==> config.mk <==
export PLATFORM = ihp-sg13g2
export DESIGN_NAME = sk_decode_ctrl
export DESIGN_NICKNAME = d
export VERILOG_FILES = /design/src/rtl/sk_decode_ctrl.sv
export SDC_FILE = /design/constraint.sdc
export NUM_CORES = 1
export LEC_CHECK = 0
export BUFFER_PORTS_ARGS = -buffer_cell sg13g2_buf_2
export CORE_MARGIN = 35
export CORE_UTILIZATION = 50
export CTS_CLUSTER_SIZE = 8
export DETAILED_ROUTE_END_ITERATION = 10
export PLACE_DENSITY = 0.74
export SLEW_MARGIN = 20
export SYNTH_ARGS = -nofsm -noshare
export SYNTH_HDL_FRONTEND = slang
export SYNTH_SLANG_ARGS = --single-unit
export TNS_END_PERCENT = 1
==> constraint.sdc <==
create_clock -name clk -period 3.25 [get_ports clk]
set_input_delay 0.65 -clock clk [delete_from_list [all_inputs] [get_ports clk]]
set_output_delay 0.65 -clock clk [all_outputs]
set_load 0.01 [all_outputs]
==> src/rtl/sk_decode_ctrl.sv <==
// Kyber768 decapsulation-key loader: walks the 2400-byte secret key stream,
// ByteDecode12-unpacks s into coefficient writes, forwards ek and captures H(ek) and z.
`timescale 1ns/1ps
module sk_decode_ctrl #(
  parameter int KYBER_K       = 3,
  parameter int KYBER_N       = 256,
  parameter int KYBER_R_WIDTH = 12,
  parameter int KYBER_Q       = 3329
) (
  input  logic         clk,
  input  logic         rst_n,
  input  logic         start,
  input  logic         in_valid,
  input  logic [7:0]   in_data,
  output logic         in_ready,
  output logic         coef_valid,
  output logic [1:0]   coef_poly,
  output logic [7:0]   coef_idx,
  output logic [11:0]  coef_data,
  output logic         ek_valid,
  output logic [7:0]   ek_data,
  output logic [255:0] h_out,
  output logic [255:0] z_out,
  output logic         busy,
  output logic         done,
  output logic         malformed
);

  localparam int S_BYTES = KYBER_K * KYBER_N * KYBER_R_WIDTH / 8;
  localparam logic [11:0] S_LAST  = 12'(S_BYTES - 1);
  localparam logic [11:0] EK_LAST = 12'(2 * S_BYTES + 32 - 1);
  localparam logic [11:0] H_LAST  = 12'(2 * S_BYTES + 64 - 1);
  localparam logic [11:0] Z_LAST  = 12'(2 * S_BYTES + 96 - 1);

  typedef enum logic [2:0] {IDLE, S_LOAD, EK_LOAD, H_LOAD, Z_LOAD, DONE} state_t;

  state_t       state_reg, state_next;
  logic [11:0]  byte_cnt;
  logic [1:0]   phase_reg;
  logic [7:0]   b0_reg, b1_reg;
  logic [11:0]  c1_hold_reg;
  logic         c1_pend_reg;
  logic [9:0]   coef_cnt_reg;
  logic [9:0]   coef_addr_reg;
  logic [11:0]  coef_data_reg;
  logic         coef_valid_reg;
  logic         ek_valid_reg;
  logic [7:0]   ek_data_reg;
  logic [255:0] h_reg, z_reg;
  logic         malformed_reg;

  logic         hs, start_acc, emit_en;
  logic [11:0]  emit_data;

  assign in_ready  = (state_reg == S_LOAD) || (state_reg == EK_LOAD) ||
                     (state_reg == H_LOAD) || (state_reg == Z_LOAD);
  assign busy      = in_ready;
  assign done      = (state_reg == DONE);
  assign hs        = in_valid && in_ready;
  assign start_acc = start && (state_reg == IDLE);

  always_ff @(posedge clk or negedge rst_n) begin
    if (!rst_n) state_reg <= IDLE;
    else        state_reg <= state_next;
  end

  always_comb begin
    state_next = state_reg;
    case (state_reg)
      IDLE:    if (start) state_next = S_LOAD;
      S_LOAD:  if (hs && byte_cnt == S_LAST)  state_next = EK_LOAD;
      EK_LOAD: if (hs && byte_cnt == EK_LAST) state_next = H_LOAD;
      H_LOAD:  if (hs && byte_cnt == H_LAST)  state_next = Z_LOAD;
      Z_LOAD:  if (hs && byte_cnt == Z_LAST)  state_next = DONE;
      DONE:    state_next = IDLE;
      default: state_next = IDLE;
    endcase
  end

  // c0 leaves the cycle after b2; c1 is held one extra cycle. A new triple
  // needs three handshakes, so the two sources never collide.
  always_comb begin
    emit_en   = 1'b0;
    emit_data = c1_hold_reg;
    if (hs && state_reg == S_LOAD && phase_reg == 2'd2) begin
      emit_en   = 1'b1;
      emit_data = {b1_reg[3:0], b0_reg};
    end else if (c1_pend_reg) begin
      emit_en = 1'b1;
    end
  end

  always_ff @(posedge clk or negedge rst_n) begin
    if (!rst_n) begin
      byte_cnt       <= '0;
      phase_reg      <= '0;
      b0_reg         <= '0;
      b1_reg         <= '0;
      c1_hold_reg    <= '0;
      c1_pend_reg    <= 1'b0;
      coef_cnt_reg   <= '0;
      coef_addr_reg  <= '0;
      coef_data_reg  <= '0;
      coef_valid_reg <= 1'b0;
      ek_valid_reg   <= 1'b0;
      ek_data_reg    <= '0;
      h_reg          <= '0;
      z_reg          <= '0;
      malformed_reg  <= 1'b0;
    end else begin
      coef_valid_reg <= 1'b0;
      ek_valid_reg   <= 1'b0;
      if (start_acc) begin
        byte_cnt      <= '0;
        phase_reg     <= '0;
        c1_pend_reg   <= 1'b0;
        coef_cnt_reg  <= '0;
        h_reg         <= '0;
        z_reg         <= '0;
        malformed_reg <= 1'b0;
      end
      if (hs) begin
        byte_cnt <= byte_cnt + 12'd1;
        case (state_reg)
          S_LOAD: begin
            case (phase_reg)
              2'd0:    begin b0_reg <= in_data; phase_reg <= 2'd1; end
              2'd1:    begin b1_reg <= in_data; phase_reg <= 2'd2; end
              default: begin
                c1_hold_reg <= {in_data, b1_reg[7:4]};
                phase_reg   <= 2'd0;
              end
            endcase
          end
          EK_LOAD: begin
            ek_valid_reg <= 1'b1;
            ek_data_reg  <= in_data;
          end
          // Region bases 2336 and 2368 are multiples of 32, so the low
          // five counter bits are the byte offset within h or z.
          H_LOAD:  h_reg[{byte_cnt[4:0], 3'b000} +: 8] <= in_data;
          Z_LOAD:  z_reg[{byte_cnt[4:0], 3'b000} +: 8] <= in_data;
          default: ;
        endcase
      end
      c1_pend_reg <= hs && state_reg == S_LOAD && phase_reg == 2'd2;
      if (emit_en) begin
        coef_valid_reg <= 1'b1;
        coef_data_reg  <= emit_data;
        coef_addr_reg  <= coef_cnt_reg;
        coef_cnt_reg   <= coef_cnt_reg + 10'd1;
        if (emit_data >= 12'(KYBER_Q)) malformed_reg <= 1'b1;
      end
    end
  end

  assign coef_valid = coef_valid_reg;
  assign coef_poly  = coef_addr_reg[9:8];
  assign coef_idx   = coef_addr_reg[7:0];
  assign coef_data  = coef_data_reg;
  assign ek_valid   = ek_valid_reg;
  assign ek_data    = ek_data_reg;
  assign h_out      = h_reg;
  assign z_out      = z_reg;
  assign malformed  = malformed_reg;

endmodule

After elaboration in Yosys (flattened, before gate mapping)

Cells that the tools add are included.

Bits in registers: 601
Bits of input ports: 12
Word-level logic and storage cells: 91

Add/sub/neg operators: 3
$lt $le $gt $ge: 1
Equality and inequality tests: 16
Shift operators: 2
Multiplexer cells: 31
Bitwise operators: 1
Reduce and logical (&&, ||, !) cells: 21

Operators by type and width:

| cell                     | number |
|---|---|
| $mux 256                 | 6 |
| $bwmux 256               | 2 |
| $shift 8x10->256 const A | 1 |
| $shiftx 8x10->256        | 1 |
| $eq 12x12->1 const B     | 3 |
| $mux 12                  | 3 |
| $mux 10                  | 2 |
| $mux 3                   | 5 |
| $pmux 3 s5               | 1 |
| $add 12x1->12 const B    | 1 |
| $eq 12x11->1 const B     | 1 |
| $ge 12x12->1 const B     | 1 |
| $add 10x1->10 const B    | 1 |
| $neg 8->10               | 1 |
| $reduce_and 3->1         | 3 |
| $logic_and 1x1->1        | 8 |
| $mux 1                   | 8 |
| $ne 2x1->1 const B       | 4 |
| $eq 3x2->1 const B       | 2 |
| $eq 3x3->1 const B       | 2 |
| $mux 2                   | 3 |
| $reduce_and 5->1         | 1 |
| $pmux 2 s2               | 1 |
| $reduce_bool 2->1        | 2 |
| other kinds (10)         | 12 |

Depth between registers and ports, before layout

Gate-level depths: netlist of the first run.

Depth after elaboration: 11
Depth in mapped cells: 11
Depth with buffers taken out: 7

Worst setup path after synthesis of the first run

No wires, ideal clock.

Path kind: input to register
From: input port in_valid
To: register coef_cnt_reg[6]
Library setup time: 117 ps
Data arrival time: 1591 ps
Data required time: 3133 ps
Path slack: 1543 ps
Stages: 11
Path buffers: 5
Cells stage by stage: buf_2 -> nand2b_1 -> buf_8 -> or4_1 -> buf_4 -> inv_1 -> nor2_1 -> buf_2 -> buf_4 -> o21ai_1 -> a21o_1

Longest elaborated chain between the ends: 5
Elaborated cells between the ends (all ways): 6

RTL lines:

| element                                             | RTL line | RTL |
|---|---|---|
| start: declaration                                  | 13       | `input logic in_valid,` |
| $logic_and 1x1->1 *                                 | 59       | `assign hs = in_valid && in_ready;` |
| $logic_and 1x1->1 * (2 in a row)                    | 85       | `if (hs && state_reg == S_LOAD && phase_reg == 2'd2) begin` |
| $mux 1 *                                            | 85       |  |
| $mux 10 / $reduce_bool 2->1 (equally long branches) | --       |  |
| end signal: assignment                              | 151      | `coef_cnt_reg <= coef_cnt_reg + 10'd1;` |
| end: declaration                                    | 43       | `logic [9:0] coef_cnt_reg;` |

Every way passes the cells marked *; elsewhere a longest branch is shown, timed or not.
A chain may end at the register's enable or synchronous reset.

Final worst setup path of the first run

From: register byte_cnt[1]
To: register h_reg[27] (netlist: h_out[27])

Longest elaborated chain between the ends: 5
Elaborated cells between the ends (all ways): 6

RTL lines:

| element                                                      | RTL line | RTL |
|---|---|---|
| start: declaration                                           | 38       | `logic [11:0] byte_cnt;` |
| start signal: assignment                                     | 123      | `byte_cnt <= byte_cnt + 12'd1;` |
| $neg 8->10 *                                                 | 141      | `H_LOAD: h_reg[{byte_cnt[4:0], 3'b000} +: 8] <= in_data;` |
| $shiftx 8x10->256 / $shift 8x10->256 (equally long branches) | 141      |  |
| $bwmux 256 *                                                 | 141      |  |
| $mux 256 *                                                   | 124      | `case (state_reg)` |
| $mux 256 *                                                   | 122      | `if (hs) begin` |
| end signal: indexed assignment                               | 141      |  |
| end: declaration                                             | 49       | `logic [255:0] h_reg, z_reg;` |

Marks and branches as above.

==> results of run 1 <==
[worst max-delay path, cell delays in order, from the launching register on]
cell      delay [ns]
dfrbpq_1        0.26
nor4_2          0.37
xor2_1          0.33
nor4_2          0.63
a21oi_2         0.38
a21o_1          0.19
[per-stage QoR]
step | total power [W] | std cells | utilization [%] | setup WS [ns]
3_5_place_dp | 0.0108 | 2986 | 55.0 | 0.789
6_report | 0.0174 | 3085 | 59.8 | 0.973
3_3_place_gp | 0.0108 | 2986 | 55.0 | 0.892
5_1_grt | 0.0177 | 3085 | 59.8 | 0.859
2_1_floorplan | 0.0106 | 2433 | - | 1.54
4_1_cts | 0.0174 | 3085 | 59.8 | 1.00
[report_power, final]
| part | internal (W) | total (W) | switching [W] |
|---|---|---|---|
| sequential | 0.0101 | 0.0101 | 0.0000310 |
| combinational | 0.000139 | 0.000669 | 0.000529 |
| clock | 0.00438 | 0.00660 | 0.00222 |
[layer usage]
metal / vias up / routed length [um] / global-route usage, %
Metal5: - / 168 / 0.0406
Metal2: 10532 / 67000 / 28.4
Metal3: 753 / 63000 / 20.0
Metal1: 9887 / - / -
Metal4: 12 / 4940 / 0.205
[cell type report]
class                      count  area, sq um  area share, %
multi-input combinational   1522        14000           25.3
timing repair buffer         850         7240           13.1
inverter                      13         72.6          0.131
clock inverter                 1         5.44        0.00986
clock buffer                  98         4450           8.05
sequential                   601        29400           53.3
[worst min-delay path by stage]
stage                          start      endpoint  slack, ns
after floorplan            b1_reg[1]  coef_data[9]       0.27
after global placement    z_out[185]    z_out[185]       0.27
after detailed placement  z_out[203]    z_out[203]       0.28
after CTS                 z_out[203]    z_out[203]       0.28
after global routing      z_out[203]    z_out[203]       0.29
final                     z_out[203]    z_out[203]       0.28
[kinds of logic after synthesis]
group | after synthesis | share of synthesized area (%)
AND/OR/NAND/NOR | 834 | 14.4
flip-flops | 601 | 63.1
buffers and inverters | 310 | 6.90
XOR/XNOR | 5 | 0.156
AO/OA/AOI/OAI | 633 | 13.5
multiplexers | 50 | 1.94
[cells in the final DEF (no fill, tap or decap), drive strengths merged, types with 27 or more instances in the layout]
cell    Yosys  routed
o21ai     421     421
nand3      93      93
nor2      160     160
nand2b     27      27
dfrbpq    601     601
a21oi      64      64
buf       297     948
mux2       50      50
a21o      146     146
nand2     461     461
==> metrics.md, run 1 <==
| Metric | Value |
|---|---|
| Req. time, crit path | 3.47 ns |
| Worst R2R Setup Slack | 0.97 ns |
| Synthesized area | 46,600 sq um |
| Hold Path Stages | 2 |
| Worst r2r src | byte_cnt[1] |
| First-pass GRT wire length | 187 mm |
| R2r worst-path depth | 5 |
| Via density per instance | 6.87 |
| Fin. max-slew vios | 0 |
| Leak pwr | 2730 nW |
| Vias in the first global route | 20,867 |
| Area contributors post-synth | dfrbpq_1 (63%), o21ai_1 (8.2%), nand2_1 (7.1%) |
| # rows | 80 |
| Maxcap violations | 0 |
| Min Hold Slack | 0.280 ns |
| # nets final | 3,093 |
| Period utilization | 70.1% |
| Fill count | 4,576 |
| Arr. time, crit path | 2.50 ns |
| End of the critical path | h_out[27] |
| Synth Register Bits | 601 |
| TritonCTS clock tree | built |
| Most instantiated library cell after synthesis | dfrbpq_1 |
| Later-pin clock latency in the skew report | 0.35 ns |
| Cts repair resizes | 0 |
| Htree depth | 4 |
| Total grt overflow | 0 |
| Unique masters post-synth | 36 |
| Avg Cell Area, Syn | 19.2 sq um |
| Via count | 21,184 |
| Syn Nets | 2,445 |
| CP startpoint kind | flop |
| Layout overhead on the synthesized area | 18.3% |
| Layout cell share with drive strength beyond 1 | 22.4% |
| Design Area, Final | 55,200 sq um |
| Worst Clk Skew | 0.0146 ns |
| I/O Buffers | 559 |
| Tot GR Track Use | 12.0% |
| CTS sink count | 601 |
| Rel. slew slack | 65.3% |
| Failing checks | fanout limit |
| HP Class | flop to flop |
| WL final | 135 mm |
| Tapcells | 0 |
| DR WL/cell | 43.8 um |
| Setup TNS | 0 ns |
| Unrepaired setup endpoints after global routing | no |
| Max-fanout violation count | 1 |
| Biggest area consumer among synthesized cells | dfrbpq_1 |
| Initial DRC count | 1,552 |
| DR pass1 iterations | 5 |
| Top cell type's share of synthesized area | 63.1% |
| CTS hold repair buffers | 0 |
| Post-DRT Antenna Nets | 0 |
| Top cells by count, synth | dfrbpq_1 (601), nand2_1 (459), o21ai_1 (421), nor2_1 (157), a21o_1 (146) |
| Largest net degree at the start of global routing | 17 |
| Num CTS Buffers | 93 |
| Synth Flop Type | dfrbpq_1 |
| Endpoints failing hold | 0 |
| Initial Util | 50.5% |
| Critical path capture point type | flop |
| Setup Fix Bufs, Post-CTS | 0 |
| Status | finished with violations |
| ANT cells | 0 |
| CP startpoint | byte_cnt[1] |
| Reg2reg end | h_out[27] |
| Overall die width | 375 um |
| Clock transition at path regs | 0.03 ns |
| Core box area | 92,300 sq um |
| Syn Inst Count | 2,433 |
| FMAX | 439 MHz |
| Die area | 141,000 sq um |
| Setup Viol. Count Final | 0 |
| Power Density | 315 nW/um^2 |
| Initial antenna violation count | 0 |
| DRC | 0 |
| Worst-Margin Slew | 0.870 ns |
| Peak VDD IR | 8320 uV |
| I/O Pins | 560 |
| Die H | 375 um |
| Crit path max fanout | 8 |
| Final GP Congestion | 0.632 |
| Worst Path Class, Setup | flop to flop |
| Max Root-Sink Buffers | 3 |
| Placed cell areas | 50,700 sq um |
| Fin crit period | 2.28 ns |
| DP Wirelength | 107 mm |
| Syn. warnings | 1 |
| Root buffer cell | buf_16 |
| Register area share after synthesis | 63.1% |
Power figures use the tool's default switching activity.
==> run 2: changes to the inputs <==
ABC_AREA = 1   (was unset)
PLACE_DENSITY = 0.73   (was 0.74)
clock period = 2.29 ns   (was 3.25 ns; I/O delays follow)
==> metrics.md, run 2 <==
| Metric | Value |
|---|---|
| Initial Util | 51.0% (+0.43 points) |
| Synth Flop Type | dfrbpq_1 |
| Unique masters post-synth | 29 (-19%) |
| Critical path capture point type | flop |
| Failing checks | fanout limit |
| Clock transition at path regs | 0.02 ns (about the same) |
| Root buffer cell | buf_16 |
| DR WL/cell | 37.4 um (-15%) |
| Area of the multi-input gates | 14,600 sq um (+4.7%) |
| Worst-Margin Slew | 0.608 ns (-0.262 ns) |
| Max Root-Sink Buffers | 3 (unchanged) |
| DR pass1 iterations | 5 (unchanged) |
| Top cell type's share of synthesized area | 59.1% (-4.0 points) |
| # nets final | 3,784 (+22%) |
| Setup Viol. Count Final | 0 (unchanged) |
| Maxcap violations | 0 (unchanged) |
| Num CTS Buffers | 93 (unchanged) |
| Period utilization | 88.8% (+19 points) |
| Fin. max-slew vios | 0 (unchanged) |
| CP startpoint kind | flop |
| Htree depth | 4 (unchanged) |
| Overall die width | 386 um (+2.7%) |
| Die H | 386 um (+2.7%) |
| CTS sink count | 601 (unchanged) |
| Leak pwr | 2760 nW (+1.3%) |
| WL final | 141 mm (+4.6%) |
| Req. time, crit path | 2.46 ns (-1.01 ns) |
| Largest net degree at the start of global routing | 17 (unchanged) |
| Syn. warnings | 1 (unchanged) |
| Max-fanout violation count | 1 (unchanged) |
| Avg Cell Area, Syn | 16.7 sq um (-13%) |
| DP Worst Slack | -0.0150 ns (-0.804 ns) |
| Design Power | 0.0308 W (+77%) |
| Peak VDD IR | 12,100 uV (+45%) |
| Via density per instance | 6.38 (-7.1%) |
| Layout overhead on the synthesized area | 19.9% |
| Top cells by count, synth | o21ai_1 (618), dfrbpq_1 (601), nand3_1 (546), inv_1 (521), nand2_1 (131) |
| Fill count | 4,909 (+7.3%) |
| # rows | 82 (+2.5%) |
| Tot GR Track Use | 11.8% (-0.15 points) |
| Cts repair resizes | 0 (unchanged) |
| Later-pin clock latency in the skew report | 0.37 ns (+0.02 ns) |
| Placed cell areas | 55,200 sq um (+8.8%) |
| Worst Path Class, Setup | flop to flop |
| Syn Inst Count | 2,984 (+23%) |
| Most frequent cells in the layout | o21ai_1 (618), dfrbpq_1 (601), buf_2 (577) |
| Crit path max fanout | 8 (unchanged) |
| Die area | 149,000 sq um (+5.5%) |
| HP Class | flop to flop |
| Endpoints failing hold | 0 (unchanged) |
| Total grt overflow | 0 (unchanged) |
| Layout cell share with drive strength beyond 1 | 21.6% (-0.82 points) |
| Biggest area consumer among synthesized cells | dfrbpq_1 |
| Synth Register Bits | 601 (unchanged) |
| Placed cells | 3,673 (+23%) |
| DP Wirelength | 114 mm (+6.5%) |
| Arr. time, crit path | 2.20 ns (-0.30 ns) |
| First-pass GRT wire length | 196 mm (+4.7%) |
| Syn Nets | 2,996 (+23%) |
| Post-DRT Antenna Nets | 0 (unchanged) |
| I/O Pins | 560 (unchanged) |
| FMAX | 492 MHz (+12%) |
| Status | finished with violations |
| Initial DRC count | 1,533 (-1.2%) |
| Worst Clk Skew | 0.0556 ns (+0.0410 ns) |
| Most instantiated library cell after synthesis | o21ai_1 |
| Setup ws final | 0.256 ns (-0.717 ns) |
| Non-Filler Instances | 3,776 (+22%) |
| Vias in the first global route | 23,775 (+14%) |
| Design Area, Final | 59,700 sq um (+8.2%) |
| Final GP Congestion | 0.621 (-1.7%) |
| Fin crit period | 2.03 ns (-0.243 ns) |
| FF+latch area | 29,400 sq um (unchanged) |
| TritonCTS clock tree | built |
| Register area share after synthesis | 59.1% (-4.0 points) |
| Core box area | 97,700 sq um (+5.9%) |
| Rel. slew slack | 75.7% (+10 points) |
| CTS hold repair buffers | 0 (unchanged) |
| Power Density | 515 nW/um^2 (+64%) |
| DRC | 0 (unchanged) |
| Most common library cell in the layout ignoring fill and taps | o21ai_1 |
| Tapcells | 0 (unchanged) |
| Unrepaired setup endpoints after global routing | no |
| ANT cells | 0 (unchanged) |
| I/O Buffers | 559 (unchanged) |
| Initial antenna violation count | 0 (unchanged) |
| Area contributors post-synth | dfrbpq_1 (59%), o21ai_1 (11%), nand3_1 (9.9%) |
| Via count | 24,100 (+14%) |
| Synthesized area | 49,800 sq um (+6.8%) |
==> run 2: changes by cell type after synthesis, moves of 104 or more <==
cell | previous run | this run
o21ai_1 | 421 | 618
a21o_1 | 146 | 8
nand2_1 | 459 | 131
nand3_1 | 93 | 546
inv_1 | 12 | 521
nor2_1 | 157 | 53
==> run 2: metal layers <==
metal	wire, um	vias to the layer above	GRT usage, %
Metal5	456	-	0.0866
Metal4	6020	22	0.295
Metal1	-	11789	-
Metal3	67000	800	20.4
Metal2	67800	11489	27.1
==> run 2: cells by family (layout without fill, tap and decap cells) <==
| group | count (synthesis) | in the layout | share of synthesized area, % |
|---|---|---|---|
| simple gates | 902 | 902 | 17.2 |
| buf+inv | 818 | 1610 | 11.5 |
| compound gates | 660 | 660 | 12.1 |
| flops | 601 | 601 | 59.1 |
| mux | 2 | 2 | 0.0728 |
| xor+xnor | 1 | 1 | 0.0291 |
==> run 2: stage by stage <==
| stage | hold slack (ns) | utilization [%] | TNS (ns) |
|---|---|---|---|
| floorplan | 0.266 | - | 0 |
| global placement | 0.276 | 56.5 | 0 |
| detailed placement | 0.279 | 56.5 | -0.0150 |
| CTS | 0.287 | 61.0 | 0 |
| global route | 0.213 | 61.1 | 0 |
| finish | 0.285 | 61.1 | 0 |
==> run 2: report_power, final <==
part,internal (W),switching (W),total [W]
clock network,0.00621,0.00315,0.00936
logic,0.00134,0.00453,0.00586
registers,0.0152,0.000300,0.0155
==> run 2: final cells by class <==
| type | instances | area share (%) |
|---|---|---|
| flip-flops and latches | 601 | 49.3 |
| multi-input cells | 1565 | 24.5 |
| repair buffers | 970 | 13.7 |
| clock buffers | 98 | 7.45 |
| inverters | 541 | 5.04 |
| clock inverters | 1 | 0.00912 |
==> run 2: worst max-delay path, cell delays in order, from the launching register on <==
cell	delay, ns
dfrbpq_1	0.27
inv_2	0.12
nand2_2	0.07
nor2_2	0.04
inv_2	0.04
nor2_2	0.06
buf_1	0.16
nor2_1	0.20
inv_2	0.23
buf_2	0.24
nor3_2	0.20
nand3_1	0.13
o21ai_1	0.07
==> run 2: final timing paths <==
| kind | cells after the start | end | slack (ns) | start |
|---|---|---|---|---|
| min in group asynchronous | 2 | h_out[45] | 0.44 | rst_n |
| max in group asynchronous | 5 | h_out[241] | 1.09 | rst_n |
| max reg2reg | 12 | z_out[91] | 0.26 | byte_cnt[2] |
| min reg2reg | 2 | coef_data[2] | 0.28 | coef_data[2] |
| max | 12 | z_out[91] | 0.26 | byte_cnt[2] |
| min | 2 | coef_data[2] | 0.28 | coef_data[2] |
==> run 2: what timing repair did <==
action                     4_1_cts  5_1_grt
setup buffers                    0        4
hold endpoints to repair         0        0
setup endpoints to repair        0        1
